**src/rtl/shift_pkg.sv**
```systemverilog
// Shared encodings for the multicycle shift unit: op codes, amount sources
// and FSM state constants.
package shift_pkg;

  typedef logic [2:0] op_t;
  typedef logic [1:0] amt_sel_t;
  typedef logic [1:0] state_t;

  localparam op_t OP_PASS = 3'b000;
  localparam op_t OP_SLL  = 3'b001;
  localparam op_t OP_SRL  = 3'b010;
  localparam op_t OP_SRA  = 3'b011;
  localparam op_t OP_ROR  = 3'b100;

  localparam amt_sel_t AMT_IMM   = 2'b00;
  localparam amt_sel_t AMT_REG   = 2'b01;
  localparam amt_sel_t AMT_CONST = 2'b10;

  localparam state_t ST_IDLE  = 2'd0;
  localparam state_t ST_SHIFT = 2'd1;
  localparam state_t ST_DONE  = 2'd2;

  // Codes 101-111 fall through to pass, so only these four do any shifting.
  function automatic logic is_shift_op(input op_t op);
    return (op == OP_SLL) || (op == OP_SRL) || (op == OP_SRA) || (op == OP_ROR);
  endfunction

endpackage

```
**src/rtl/shift_amt_unit_if.sv**
```systemverilog
// Request/result bundle between the datapath and the shift unit.
// The datapath drives through master, the shift unit sits on slave.
interface shift_amt_unit_if #(
  parameter int DATA_W = 32,
  parameter int AMT_W  = 5
);
  logic              start;
  logic [1:0]        amt_sel;
  logic [AMT_W-1:0]  shamt_imm;
  logic [AMT_W-1:0]  shamt_reg;
  logic [2:0]        op;
  logic [DATA_W-1:0] data_in;
  logic              busy;
  logic              done;
  logic [DATA_W-1:0] data_out;
  logic [AMT_W-1:0]  amt_out;

  modport master (
    output start, amt_sel, shamt_imm, shamt_reg, op, data_in,
    input  busy, done, data_out, amt_out
  );

  modport slave (
    input  start, amt_sel, shamt_imm, shamt_reg, op, data_in,
    output busy, done, data_out, amt_out
  );
endinterface

```
**src/rtl/shift_step.sv**
```systemverilog
// Combinational single-step shifter: applies op by k bits (k may be 0).
// Used once per cycle by the iterative shift FSM.
module shift_step
  import shift_pkg::*;
#(
  parameter int DATA_W = 32,
  parameter int AMT_W  = 5
) (
  input  logic [DATA_W-1:0] data_i,
  input  logic [2:0]        op_i,
  input  logic [AMT_W-1:0]  k_i,
  output logic [DATA_W-1:0] data_o
);

  always_comb begin
    case (op_i)
      OP_SLL:  data_o = data_i << k_i;
      OP_SRL:  data_o = data_i >> k_i;
      OP_SRA:  data_o = $signed(data_i) >>> k_i;
      // A left shift by the full width yields zero, so k=0 stays a no-op.
      OP_ROR:  data_o = (data_i >> k_i) | (data_i << (DATA_W - int'(k_i)));
      default: data_o = data_i;
    endcase
  end

endmodule

```
**src/rtl/shift_amt_unit.sv**
```systemverilog
// Multicycle shift unit: selects a shift amount at start, then shifts the
// captured operand up to STEP bits per cycle until the amount is exhausted.
module shift_amt_unit
  import shift_pkg::*;
#(
  parameter int DATA_W    = 32,
  parameter int AMT_W     = 5,
  parameter int STEP      = 1,
  parameter int CONST_AMT = 16
) (
  input logic             clk,
  input logic             reset_n,
  shift_amt_unit_if.slave bus
);

  localparam logic [AMT_W-1:0] STEP_W  = AMT_W'(STEP);
  localparam logic [AMT_W-1:0] CONST_W = AMT_W'(CONST_AMT);

  state_t            state_q, state_d;
  logic [DATA_W-1:0] data_q, data_d;
  logic [AMT_W-1:0]  amt_q, amt_d;
  logic [AMT_W-1:0]  rem_q, rem_d;
  op_t               op_q, op_d;

  logic [AMT_W-1:0]  sel_amt;
  logic [AMT_W-1:0]  k;
  logic [DATA_W-1:0] step_res;

  always_comb begin
    case (bus.amt_sel)
      AMT_IMM: sel_amt = bus.shamt_imm;
      AMT_REG: sel_amt = bus.shamt_reg;
      default: sel_amt = CONST_W;
    endcase
  end

  assign k = (rem_q < STEP_W) ? rem_q : STEP_W;

  shift_step #(
    .DATA_W (DATA_W),
    .AMT_W  (AMT_W)
  ) u_step (
    .data_i (data_q),
    .op_i   (op_q),
    .k_i    (k),
    .data_o (step_res)
  );

  // IDLE and DONE share one arm: both accept start, which allows back-to-back ops.
  always_comb begin
    state_d = state_q;
    data_d  = data_q;
    amt_d   = amt_q;
    rem_d   = rem_q;
    op_d    = op_q;
    case (state_q)
      ST_SHIFT: begin
        data_d = step_res;
        rem_d  = rem_q - k;
        if (rem_q <= STEP_W) begin
          state_d = ST_DONE;
        end
      end
      default: begin
        if (bus.start) begin
          data_d  = bus.data_in;
          op_d    = bus.op;
          amt_d   = sel_amt;
          rem_d   = sel_amt;
          state_d = ((sel_amt == '0) || !is_shift_op(bus.op)) ? ST_DONE : ST_SHIFT;
        end else begin
          state_d = ST_IDLE;
        end
      end
    endcase
  end

  always_ff @(posedge clk or negedge reset_n) begin
    if (!reset_n) begin
      state_q <= ST_IDLE;
      data_q  <= '0;
      amt_q   <= '0;
      rem_q   <= '0;
      op_q    <= OP_PASS;
    end else begin
      state_q <= state_d;
      data_q  <= data_d;
      amt_q   <= amt_d;
      rem_q   <= rem_d;
      op_q    <= op_d;
    end
  end

  assign bus.busy     = (state_q == ST_SHIFT);
  assign bus.done     = (state_q == ST_DONE);
  assign bus.data_out = data_q;
  assign bus.amt_out  = amt_q;

endmodule

```
**src/flat_wrapper.sv**
```systemverilog
// flat-port wrapper written by rule: the top's interface ports become plain ports
module shift_amt_unit_flat import shift_pkg::*;
#(
  parameter int DATA_W    = 32,
  parameter int AMT_W     = 5,
  parameter int STEP      = 1,
  parameter int CONST_AMT = 16
)
  (clk, reset_n, bus_start, bus_amt_sel, bus_shamt_imm, bus_shamt_reg, bus_op, bus_data_in, bus_busy, bus_done, bus_data_out, bus_amt_out);
  shift_amt_unit_if #(.DATA_W(DATA_W), .AMT_W(AMT_W)) bus_i ();
  input logic clk;
  input logic reset_n;
  input wire logic [$bits(bus_i.start)-1:0] bus_start;
  input wire logic [$bits(bus_i.amt_sel)-1:0] bus_amt_sel;
  input wire logic [$bits(bus_i.shamt_imm)-1:0] bus_shamt_imm;
  input wire logic [$bits(bus_i.shamt_reg)-1:0] bus_shamt_reg;
  input wire logic [$bits(bus_i.op)-1:0] bus_op;
  input wire logic [$bits(bus_i.data_in)-1:0] bus_data_in;
  output wire logic [$bits(bus_i.busy)-1:0] bus_busy;
  output wire logic [$bits(bus_i.done)-1:0] bus_done;
  output wire logic [$bits(bus_i.data_out)-1:0] bus_data_out;
  output wire logic [$bits(bus_i.amt_out)-1:0] bus_amt_out;
  assign bus_i.start = bus_start;
  assign bus_i.amt_sel = bus_amt_sel;
  assign bus_i.shamt_imm = bus_shamt_imm;
  assign bus_i.shamt_reg = bus_shamt_reg;
  assign bus_i.op = bus_op;
  assign bus_i.data_in = bus_data_in;
  assign bus_busy = bus_i.busy;
  assign bus_done = bus_i.done;
  assign bus_data_out = bus_i.data_out;
  assign bus_amt_out = bus_i.amt_out;
  shift_amt_unit #(.DATA_W(DATA_W), .AMT_W(AMT_W), .STEP(STEP), .CONST_AMT(CONST_AMT)) u_core (.clk(clk), .reset_n(reset_n), .bus(bus_i));
endmodule
```
**config.mk**
```make
export PLATFORM = asap7
export DESIGN_NAME = shift_amt_unit_flat
export DESIGN_NICKNAME = d
export VERILOG_FILES = /design/src/rtl/shift_pkg.sv /design/src/rtl/shift_amt_unit_if.sv /design/src/rtl/shift_step.sv /design/src/rtl/shift_amt_unit.sv /design/src/flat_wrapper.sv
export SDC_FILE = /design/constraint.sdc
export NUM_CORES = 1
export LEC_CHECK = 0
export ABC_AREA = 1
export BUFFER_PORTS_ARGS = -buffer_cell BUFx2_ASAP7_75t_R
export CAP_MARGIN = 20
export CORE_UTILIZATION = 55
export CORNER = BC
export DETAILED_ROUTE_END_ITERATION = 16
export GPL_TIMING_DRIVEN = 0
export PLACE_DENSITY_LB_ADDON = 0.3
export SYNTH_ARGS = -nofsm -noshare
export SYNTH_HDL_FRONTEND = slang
export SYNTH_SLANG_ARGS = --single-unit
```
**constraint.sdc**
```tcl
# times in ps, capacitances in fF
create_clock -name clk -period 440 [get_ports clk]
set_clock_uncertainty 10 [all_clocks]
set_input_delay 44 -clock clk [delete_from_list [all_inputs] [get_ports clk]]
set_output_delay 44 -clock clk [all_outputs]
set_load 1 [all_outputs]
```
==> results of run 1 <==
==> layout by cell type (no fill, tap or decap) <==
master	n
BUFx2	116
NAND2x1	76
AOI21x1	63
INVx1	58
DFFASRHQNx1	47
TIEHIx1	47
OAI21x1	41
AND2x2	37
NOR2x1	18
NOR3x1	17
NAND3x1	16
AO21x1	15
NAND2x2	14
AND3x1	3
NOR2x2	3
AOI22x1	2
INVx2	1
INVx4	1
BUFx3	1
BUFx12f	1
OR4x1	1
XOR2x2	1
BUFx12	1
==> worst max-delay path, delay by kind of cell, from the launching register on <==
family	cells	cell delay (ps)
compound gates	1	13
buf+inv	2	43
flops	1	62
simple gates	5	108
==> sequential cells by signal, summed over array words and instances, names as in the netlist <==
signal	count
u_core.bus.amt_out	5
u_core.bus.data_out	32
u_core.op_q	3
u_core.rem_q	5
u_core.state_q	2
==> cell type report <==
| cell class | instances | area (um^2) |
|---|---|---|
| Sequential cell | 47 | 17.82 |
| Multi-Input combinational cell | 307 | 33.49 |
| Buffer | 23 | 1.881 |
| Tap cell | 74 | 2.158 |
| Fill cell | 576 | 33.10 |
| Clock buffer | 8 | 0.7436 |
| Tie cell | 47 | 2.056 |
| Timing Repair Buffer | 88 | 6.415 |
| Inverter | 60 | 2.683 |
==> cell families (layout without fill, tap and decap cells) <==
kind of cell | Yosys count | in the layout | share of synthesized area (%)
AND/OR/NAND/NOR | 185 | 185 | 35.05
AO/OA/AOI/OAI | 121 | 121 | 24.56
buffers and inverters | 83 | 179 | 8.162
flip-flops | 47 | 47 | 31.86
other | 1 | 47 | 0.07823
XOR/XNOR | 1 | 1 | 0.2868
==> routing by layer <==
metal	routed length [um]	up-vias	GRT usage, %
M1	-	1625	-
M2	428	2245	23.10
M3	594	264	20.86
M4	119	61	2.702
M5	47	0	2.823
M6	0	0	0
M7	0	-	0
==> power groups by stage <==
stage / Clock [mW] / Sequential, mW / Combinational [mW]
4_1_cts: 0.0897 / 0.337 / 0.974
5_1_grt: 0.0932 / 0.342 / 1.02
2_1_floorplan: 0 / 0.336 / 0.806
3_5_place_dp: 0 / 0.342 / 0.972
3_3_place_gp: 0 / 0.341 / 0.963
6_report: 0.0888 / 0.337 / 0.974
==> stage by stage <==
stage	hold slack [ps]	utilization [%]	instance area, um^2
4_1_cts	2.300	67.02	67.24
5_1_grt	1.165	67.02	67.24
2_1_floorplan	17.10	-	57.93
3_3_place_gp	28.25	66.27	66.50
6_report	3.909	67.02	67.24
3_5_place_dp	28.54	66.27	66.50
==> worst min path at each step <==
| stage | start | end | slack (ps) | cells after the start |
|---|---|---|---|---|
| after detailed placement | u_core.bus.amt_out[1] | u_core.bus.amt_out[1] | 29 | 1 |
| after CTS | bus_data_in[0] | u_core.bus.data_out[0] | 2 | 3 |
| after global placement | u_core.bus.amt_out[1] | u_core.bus.amt_out[1] | 28 | 1 |
| final | bus_data_in[0] | u_core.bus.data_out[0] | 4 | 3 |
| after floorplan | reset_n | u_core.bus.amt_out[0] | 17 | 0 |
| after global routing | bus_data_in[0] | u_core.bus.data_out[0] | 1 | 3 |
==> metrics.md, run 1 <==
| Metric | Value |
|---|---|
| Slew @ Worst Pin | 165.8 ps |
| Worst setup path startpoint | u_core.rem_q[2] |
| Via count | around 4,200 |
| Filler-free cell count of the finished design | 654 |
| Placement Setup Slack | 189.2 ps |
| Vias in the first global route | slightly above 4,000 |
| Final hold violations | 0 |
| # DRC | 0 |
| Max transition margin | 48.19% |
| Top cells by area, synth | DFFASRHQNx1, AOI21x1, NAND2x1 |
| Mean Syn Cell Area | 0.1277 um^2 |
| Cell count after placement | 646 |
| Top-count cell post-synth | NAND2x1 |
| Diode count | 0 |
| Comb pwr share | 69.6% |
| CORE AREA | 100.3 um^2 |
| Switching Fraction | 52.77% |
| Cell-internal power | 0.6608 mW |
| Vias per Instance | around 6.4 |
| Total Power | 1.399 mW |
| Die X | 12.08 um |
| Die Area | 146.0 um^2 |
| Clock Root Buffer | BUFx2 |
| Post-synthesis instance total | 438 |
| Final setup vio count | 0 |
| Mapped cell area | 55.91 um^2 |
| Post-route minimum period | ~260 ps |
| Total net switching power | 0.7383 mW |
| Seq/Total Area, Yosys | 31.86% |
| Initial Utilization | between 50% and 60% |
| Crit end category | flip-flop |
| Worst reg-to-reg setup slack | 177 ps |
| Area grow syn2layout | 20.26% |
| CP Cell Sequence | NAND2x2, NOR2x2, NAND2x2, NOR2x2, INVx4, NAND2x2, BUFx12f, OAI21x1 |
| DRT Pass-1 Iters | 4 |
| I/O pin count | 89 |
| Largest net degree at the start of global routing | 48 |
| Clock Latency Late Sink | 41 ps |
| Post-synth top area share | a little under a third |
| Most common cell on crit path | NAND2x2 |
| Fin crit share | 59.68% |
| Worst reg2reg path startpoint | u_core.rem_q[2] |
| Max Cap Viol | 0 |
| Dpl hpwl | 921.9 um |
| Post-CTS sizing | 0 |
| Worst setup margin | 177.4 ps |
| Clock transition at path regs | 31 ps |
| Worst path required time | 459 ps |
| Count of final max-slew check failures | 0 |
| Initial DRC Count | 14 |
| Post-route ant nets | 0 |
| VDD IR-drop max | 6768 uV |
| Ys flop type | DFFASRHQNx1 |
| Crit path max fanout | 10 |
| Die H | 12.08 um |
| Power per Cell Area | 20,810 mW/mm^2 |
| Critical path class | flip-flop to flip-flop |
| Row Count | 37 |
| Status | finished clean |
| Clock buffer depth | 2 |
| Critical Path Max Stage Delay | 62 ps |
| Leak Pwr | around 34 nW |
| Sequential Power Share | about a quarter |
| CP arrival | 282 ps |
| Register bit count reported by yosys | 47 |
| Per-cell routed wire length | 1.820 um |
| RSZ-0062 raised after global routing | no |
| Startpoint Class | flip-flop |
| First-pass GRT wire length | 1.924 mm |
| Most instantiated cells after synthesis | NAND2x1, AOI21x1, INVx1 |
| Sink Count | 47 |
| FF-to-FF End | u_core.bus.data_out[0] |
| Global Route Usage Sum | 10.13% |
| Routed WL | 1.190 mm |
| Share of layout cells above drive strength 1 | 30.34% |
| FFs w/ async S/R, synth | 100.0% |
| Post-synth top area cell | DFFASRHQNx1 |
| Postcts setup bufs | 0 |
| CTS tree | built |
| # nets final | between 600 and 700 |
| Worst Reg-to-Reg Cells | 8 |
| Synth unique cells | 22 |
| PortBufs | 88 |
| Slowest CP cell | DFFASRHQNx1 |
| Fmax | 3808 MHz |
| CP Capture Point | u_core.bus.data_out[0] |
| Placer Congestion | 0.5641 |
| H-Tree Depth | 2 |
| Hold-fix buffers, CTS | 0 |
| Hold crit path type | primary input to flip-flop |
| Clock share of power | under 10% |
| YS warnings | 1 |
| Setup_tns | 0 ps |
| Grt total ovfl | 0 |
| Cts bufs inserted | 5 |
No activity file was read; power rests on OpenSTA's default activity.
==> inputs of run 2 (changes only) <==
--- a/config.mk
+++ b/config.mk
@@ -5,7 +5,7 @@
 export SDC_FILE = /design/constraint.sdc
 export NUM_CORES = 1
 export LEC_CHECK = 0
-export ABC_AREA = 1
+export ABC_AREA = 0
 export BUFFER_PORTS_ARGS = -buffer_cell BUFx2_ASAP7_75t_R
 export CAP_MARGIN = 20
 export CORE_UTILIZATION = 55
==> constraint.sdc (replaced) <==
# times in ps, capacitances in fF
create_clock -name clk -period 245 [get_ports clk]
set_clock_uncertainty 10 [all_clocks]
set_input_delay 24.5 -clock clk [delete_from_list [all_inputs] [get_ports clk]]
set_output_delay 24.5 -clock clk [all_outputs]
set_load 1 [all_outputs]
==> metrics.md, run 2 <==
| Metric | Value |
|---|---|
| Status | finished clean |
| Die H | 11.13 um (-7.9%) |
| Total Power | 2.168 mW (+55%) |
| CTS tree | built |
| Fin crit share | 95.63% |
| Hold crit path type | primary input to flip-flop |
| CORE AREA | 80.83 um^2 (-19%) |
| Clock buffer depth | 2 (unchanged) |
| Clock Root Buffer | BUFx2 |
| Initial Utilization | 56.73% (+1.0 points) |
| Seq/Total Area, Yosys | 38.86% (+7.0 points) |
| Buf+Inv Stages, Crit Path | 5 (+3) |
| Synth unique cells | 33 (+50%) |
| Critical Path Max Stage Delay | 52 ps (-11 ps) |
| Clock Latency Late Sink | 42 ps (about the same) |
| Grt total ovfl | 0 (unchanged) |
| Sequential Power Share | 29.2% (+5.1 points) |
| Leak Pwr | 29.30 nW (-13%) |
| Vias in the first global route | 3,979 (-1.7%) |
| Clock transition at path regs | 32 ps (about the same) |
| Share of layout cells above drive strength 1 | 41.85% (+12 points) |
| Crit path max fanout | 10 (unchanged) |
| Most instantiated cells after synthesis | AO21x1, INVx1, DFFASRHQNx1 |
| Comb pwr share | 63.4% (-6.2 points) |
| CP Cell Sequence | INVx2, NAND2x2, INVx2, BUFx4f, BUFx2, BUFx2 |
| Critical path class | flip-flop to primary output |
| Top-count cell post-synth | AO21x1 |
| Post-route ant nets | 0 (unchanged) |
| Post-synth top area share | 38.86% (+7.0 points) |
| FFs w/ async S/R, synth | 100.0% (unchanged) |
| YS warnings | 1 (unchanged) |
| Diode count | 0 (unchanged) |
| # nets final | 589 (-6.4%) |
| Post-synthesis instance total | 358 (-18%) |
| Worst Reg-to-Reg Cells | 6 (-2) |
| Final hold violations | 0 (unchanged) |
| Startpoint Class | flip-flop |
| Vias per Instance | 6.865 (+7.0%) |
| First-pass GRT wire length | 1.863 mm (-3.2%) |
| VDD IR-drop max | 9356 uV (+38%) |
| I/O pin count | 89 (unchanged) |
| H-Tree Depth | 2 (unchanged) |
| Fmax | approximately 4300 MHz |
| Initial DRC Count | 97 (+83) |
| Mean Syn Cell Area | 0.1281 um^2 (+0.33%) |
| Worst Hold Depth | 3 (unchanged) |
| Ys flop type | DFFASRHQNx1 |
| Switching Fraction | 42.36% (-10 points) |
| Top Family by Delay on Critical Path | buffers and inverters |
| Cts bufs inserted | 5 (unchanged) |
| Largest net degree at the start of global routing | 48 (unchanged) |
| PortBufs | 87 (-1.1%) |
| Total net switching power | 0.9184 mW (+24%) |
| Slew @ Worst Pin | 158.2 ps (-7.557 ps) |
| DP Area | 56.13 um^2 (-16%) |
| Sink Count | 47 (unchanged) |
| RSZ-0062 raised after global routing | no |
| Per-cell routed wire length | 1.950 um (+7.2%) |
| Count of final max-slew check failures | 0 (unchanged) |
| # DRC | 0 (unchanged) |
| Final instance area | 59.92 um^2 (-11%) |
| Cell-internal power | 1.250 mW (+89%) |
| Commonest cells after routing, fill and taps aside | BUFx2, AO21x1, INVx1 |
| DRT Pass-1 Iters | 5 (+1) |
| Area grow syn2layout | 30.68% |
| Post-route minimum period | 234.3 ps |
| Max Cap Viol | 0 (unchanged) |
| Final setup vio count | 0 (unchanged) |
| Max transition margin | 50.55% (+2.4 points) |
| Hold Slack | 2.817 ps (-1.093 ps) |
| Row Count | 33 (-11%) |
| Mapped cell area | 45.85 um^2 (-18%) |
| Die X | 11.13 um (-7.9%) |
| CP arrival | 200 ps (-82 ps) |
| Dpl hpwl | 861.3 um (-6.6%) |
| Worst path required time | 211 ps (-248 ps) |
| WP depth | 6 (-2) |
| Die Area | 123.9 um^2 (-15%) |
| Crit end category | primary output |
| Post-synth top area cell | DFFASRHQNx1 |
| Max FFs per register | 32 (unchanged) |
| Clock share of power | 7.4% (+1.1 points) |
| Most common cell after layout, fill and taps aside | BUFx2 |
| Top cells by area, synth | DFFASRHQNx1, AO21x1, OR3x1 |
| Power per Cell Area | 36,180 mW/mm^2 (+74%) |
| Routed WL | 1.182 mm (-0.67%) |
| Global Route Usage Sum | 11.78% (+1.6 points) |
| Slowest CP cell | DFFASRHQNx1 |
| Register bit count reported by yosys | 47 (unchanged) |
| Placer Congestion | 0.5885 (+4.3%) |
| Setup_tns | 0 ps (unchanged) |
| Via count | 4,160 (-0.83%) |
[run 2: changes by cell type after synthesis, moves of 23 or more]
cell     previous run  this run
NAND2x1            76         4
AOI21x1            63         2
AO21x1             15        64
OAI21x1            41         0
OR3x1               0        34
AND2x2             37        14
[run 2: path summary, 6_finish.rpt]
check                      slack (ps)                      end                     from
setup / recovery                   11                 bus_busy        u_core.state_q[0]
hold / removal                      3          u_core.rem_q[4]           bus_amt_sel[1]
setup reg to reg                   18   u_core.bus.data_out[7]          u_core.rem_q[3]
hold reg to reg                    28  u_core.bus.data_out[12]  u_core.bus.data_out[12]
max in group asynchronous         182   u_core.bus.data_out[7]                  reset_n
min in group asynchronous           4    u_core.bus.amt_out[3]                  reset_n
[run 2: layout make-up]
type / instances / area (um^2)
Tie cell: 47 / 2.056
Timing Repair Buffer: 128 / 9.346
Tap cell: 66 / 1.925
Fill cell: 435 / 20.91
Inverter: 66 / 2.974
Buffer: 27 / 2.172
Multi-Input combinational cell: 217 / 22.85
Sequential cell: 47 / 17.82
Clock buffer: 8 / 0.7873
[run 2: cell families (layout without fill, tap and decap cells)]
group,Yosys count,count (layout),synth area share (%)
AOI/OAI and AO/OA,139,139,33.29
xor gates and xnor gates,2,2,0.6995
buffers and inverters,93,229,11.22
DFF,47,47,38.86
other,1,47,0.09539
and+or+nand+nor,76,76,15.83
[run 2: metrics by stage]
stage               utilization [%]  cells  setup WS [ps]
finish                        74.13    606          10.71
global route                  74.13    606          4.487
CTS                           73.86    603          15.19
detailed placement            69.44    557          28.63
global placement              69.44    557          29.16
floorplan                         -    404          43.93
[run 2: what timing repair did]
action / CTS / global route
hold endpoints to repair: 35 / 3
hold buffers: 37 / 3
setup buffers: 1 / 0
endpoints found under the setup margin: 1 / 0
resized for setup: 0 / 0
[run 2: worst min-delay path: cells and delay by family]
family          cells  cell delay [ps]
buf+inv             1               12
compound gates      1               13
simple gates        1               20
[run 2: routing by layer]
layer / track usage (%) / vias up / share of wire [%] / wire length (um)
M1: - / 1572 / - / -
M2: 25.52 / 2148 / 30 / 350
M3: 25.35 / 386 / 51 / 599
M4: 3.396 / 54 / 16 / 193
M5: 2.714 / 0 / 3.2 / 38
M6: 0 / 0 / 0 / 0
M7: 0 / - / 0 / 0
[run 2: power groups by stage]
| stage | Clock, mW | Combinational [mW] | Sequential (mW) |
|---|---|---|---|
| floorplan | 0 | 1.06 | 0.626 |
| global placement | 0 | 1.32 | 0.640 |
| detailed placement | 0 | 1.33 | 0.644 |
| CTS | 0.162 | 1.36 | 0.631 |
| global route | 0.169 | 1.43 | 0.642 |
| finish | 0.160 | 1.37 | 0.633 |
==> inputs of run 3 (changes only) <==
--- a/config.mk
+++ b/config.mk
@@ -13,6 +13,8 @@
 export DETAILED_ROUTE_END_ITERATION = 16
 export GPL_TIMING_DRIVEN = 0
 export PLACE_DENSITY_LB_ADDON = 0.3
+export REMOVE_ABC_BUFFERS = 1
+export SETUP_SLACK_MARGIN = 5.0
 export SYNTH_ARGS = -nofsm -noshare
 export SYNTH_HDL_FRONTEND = slang
 export SYNTH_SLANG_ARGS = --single-unit
==> metrics.md, run 3 (same netlist as run 2, synthesis figures left out) <==
| Metric | Value |
|---|---|
| Sink Count | 47 (unchanged) |
| Worst Reg-to-Reg Cells | 5 (-1) |
| Diode count | 0 (unchanged) |
| Final instance area | 59.03 um^2 (-1.5%) |
| Commonest cells after routing, fill and taps aside | BUFx2, AO21x1, INVx1 |
| RSZ-0062 raised after global routing | no |
| VDD IR-drop max | 11,430 uV (+22%) |
| Core Util, Final | 73.03% (-1.1 points) |
| Max Cap Viol | 0 (unchanged) |
| Vias per Instance | 7.010 (+2.1%) |
| Total Power | 2.142 mW (-1.2%) |
| H-Tree Depth | 2 (unchanged) |
| CP arrival | 253 ps (+54 ps) |
| Slowest CP cell | DFFASRHQNx1 |
| Hold crit path type | primary input to asynchronous set/reset pin |
| Initial Utilization | 56.73% (unchanged) |
| Die Area | 123.9 um^2 (unchanged) |
| Most common cell after layout, fill and taps aside | BUFx2 |
| # DRC | 0 (unchanged) |
| DP Area | 54.18 um^2 (-3.5%) |
| Cell count after placement | 532 (-4.5%) |
| Filler-free cell count of the finished design | 588 (-3.0%) |
| Die H | 11.13 um (unchanged) |
| Largest net degree at the start of global routing | 48 (unchanged) |
| Max FFs per register | 32 (unchanged) |
| Worst reg-to-reg setup slack | 11 ps (-7 ps) |
| Worst setup margin | 11.17 ps (+0.4627 ps) |
| Clock transition at path regs | 33 ps (about the same) |
| Fmax | 4277 MHz (+0.20%) |
| Worst path required time | 265 ps (+54 ps) |
| Per-cell routed wire length | 1.968 um (+0.88%) |
| FF-to-FF End | u_core.bus.data_out[3] |
| I/O pin count | 89 (unchanged) |
| Clock buffer depth | 2 (unchanged) |
| Routed WL | 1.157 mm (-2.1%) |
| PortBufs | 88 (+1.1%) |
| Hold Slack | 1.469 ps (-1.348 ps) |
| Clock Root Buffer | BUFx2 |
| Crit path max fanout | 17 (+7) |
| Critical Path Max Stage Delay | 62 ps (+11 ps) |
| # nets final | 571 (-3.1%) |
| Die X | 11.13 um (unchanged) |
| Area grow syn2layout | 28.74% |
| Row Count | 33 (unchanged) |
| Share of layout cells above drive strength 1 | 40.42% (-1.4 points) |
| Final setup vio count | 0 (unchanged) |
| DRT Pass-1 Iters | 4 (-1) |
| First-pass GRT wire length | 1.820 mm (-2.3%) |
| CP Cell Sequence | AND5x2, OR3x2, INVx4, AO32x1, AO22x2 |
| Clock Latency Late Sink | 43 ps (about the same) |
| Leak Pwr | 28.89 nW (-1.4%) |
| Slew @ Worst Pin | 180.5 ps (+22.23 ps) |
| Fin crit share | 95.44% (-0.19 points) |
| Crit end category | flip-flop |
| Post-route ant nets | 0 (unchanged) |
| Critical path class | flip-flop to flip-flop |
| CORE AREA | 80.83 um^2 (unchanged) |
| Power per Cell Area | 36,280 mW/mm^2 (+0.28%) |
| Post-route minimum period | 233.8 ps (-0.4627 ps) |
| Status | finished clean |
| Global Route Usage Sum | 11.31% (-0.47 points) |
| Worst reg2reg path startpoint | u_core.rem_q[3] |
| Fillcell total | 457 (+5.1%) |
| Placement Setup Slack | -152.0 ps (-180.6 ps) |
| Dpl hpwl | 733.4 um (-15%) |
| Final hold violations | 0 (unchanged) |
| Vias in the first global route | 3,807 (-4.3%) |
| Max transition margin | 43.60% (-6.9 points) |
| Placer Congestion | 0.5434 (-7.7%) |
| Count of final max-slew check failures | 0 (unchanged) |
| CTS tree | built |
| Cts bufs inserted | 5 (unchanged) |
| Grt total ovfl | 0 (unchanged) |
| Startpoint Class | flip-flop |
| Via count | 4,122 (-0.91%) |
| Initial DRC Count | 118 (+22%) |
| Setup_tns | 0 ps (unchanged) |
run 3: changes by cell type in the layout (fill, tap and decap cells not counted), moves of 2 or more:
cell,delta
BUFx2,-21
BUFx8,-2
BUFx6f,+2
NAND2x2,+4
NAND2x1,-2
run 3: worst max-delay path, delay by kind of cell, from the launching register on:
kind / cells / cell delay [ps]
simple gates: 2 / 81
flops: 1 / 62
compound gates: 2 / 40
buf+inv: 1 / 24
run 3: power by group:
part / total [mW] / internal [mW] / leakage [nW] / switching [mW]
Combinational: 1.34 / 0.658 / 22.8 / 0.686
Clock: 0.164 / 0.0620 / 0.576 / 0.102
Sequential: 0.634 / 0.496 / 5.48 / 0.138
Total: 2.14 / 1.22 / 28.9 / 0.926
run 3: worst max-delay path by stage:
stage / startpoint / to / slack, ps / cells after the start
after floorplan: u_core.state_q[0] / u_core.bus.data_out[11] / -110 / 6
after global placement: u_core.state_q[0] / u_core.bus.data_out[21] / -184 / 6
after detailed placement: u_core.state_q[0] / u_core.bus.data_out[21] / -152 / 7
after CTS: u_core.op_q[1] / u_core.bus.data_out[20] / 6 / 5
after global routing: u_core.state_q[0] / u_core.bus.data_out[23] / 5 / 7
final: u_core.rem_q[3] / u_core.bus.data_out[3] / 11 / 5
run 3: cell type report:
class / instances / area [um^2] / share of cell area [%]
clock buffer: 6 / 0.5978 / 1.013
clock inverter: 2 / 0.1750 / 0.2964
inverter: 66 / 3.003 / 5.088
multi-input combinational: 219 / 23.31 / 39.49
sequential: 47 / 17.82 / 30.18
tap: 66 / 1.925 / 3.260
tie: 47 / 2.056 / 3.482
timing repair buffer: 135 / 10.15 / 17.19
run 3: metal layers:
layer	global-route usage (%)	up-vias	routed length [um]
M7	0	-	0
M4	4.017	54	180
M5	3.121	0	50
M2	25.81	2142	367
M3	22.34	388	558
M1	-	1538	-
M6	0	0	0
run 3: timing repair:
action	in CTS	in global routing
setup buffers	4	4
resized for setup	5	2
setup endpoints to repair	33	30
hold endpoints to repair	36	1
pin swaps	3	2
hold buffers	37	1
gates cloned	2	0
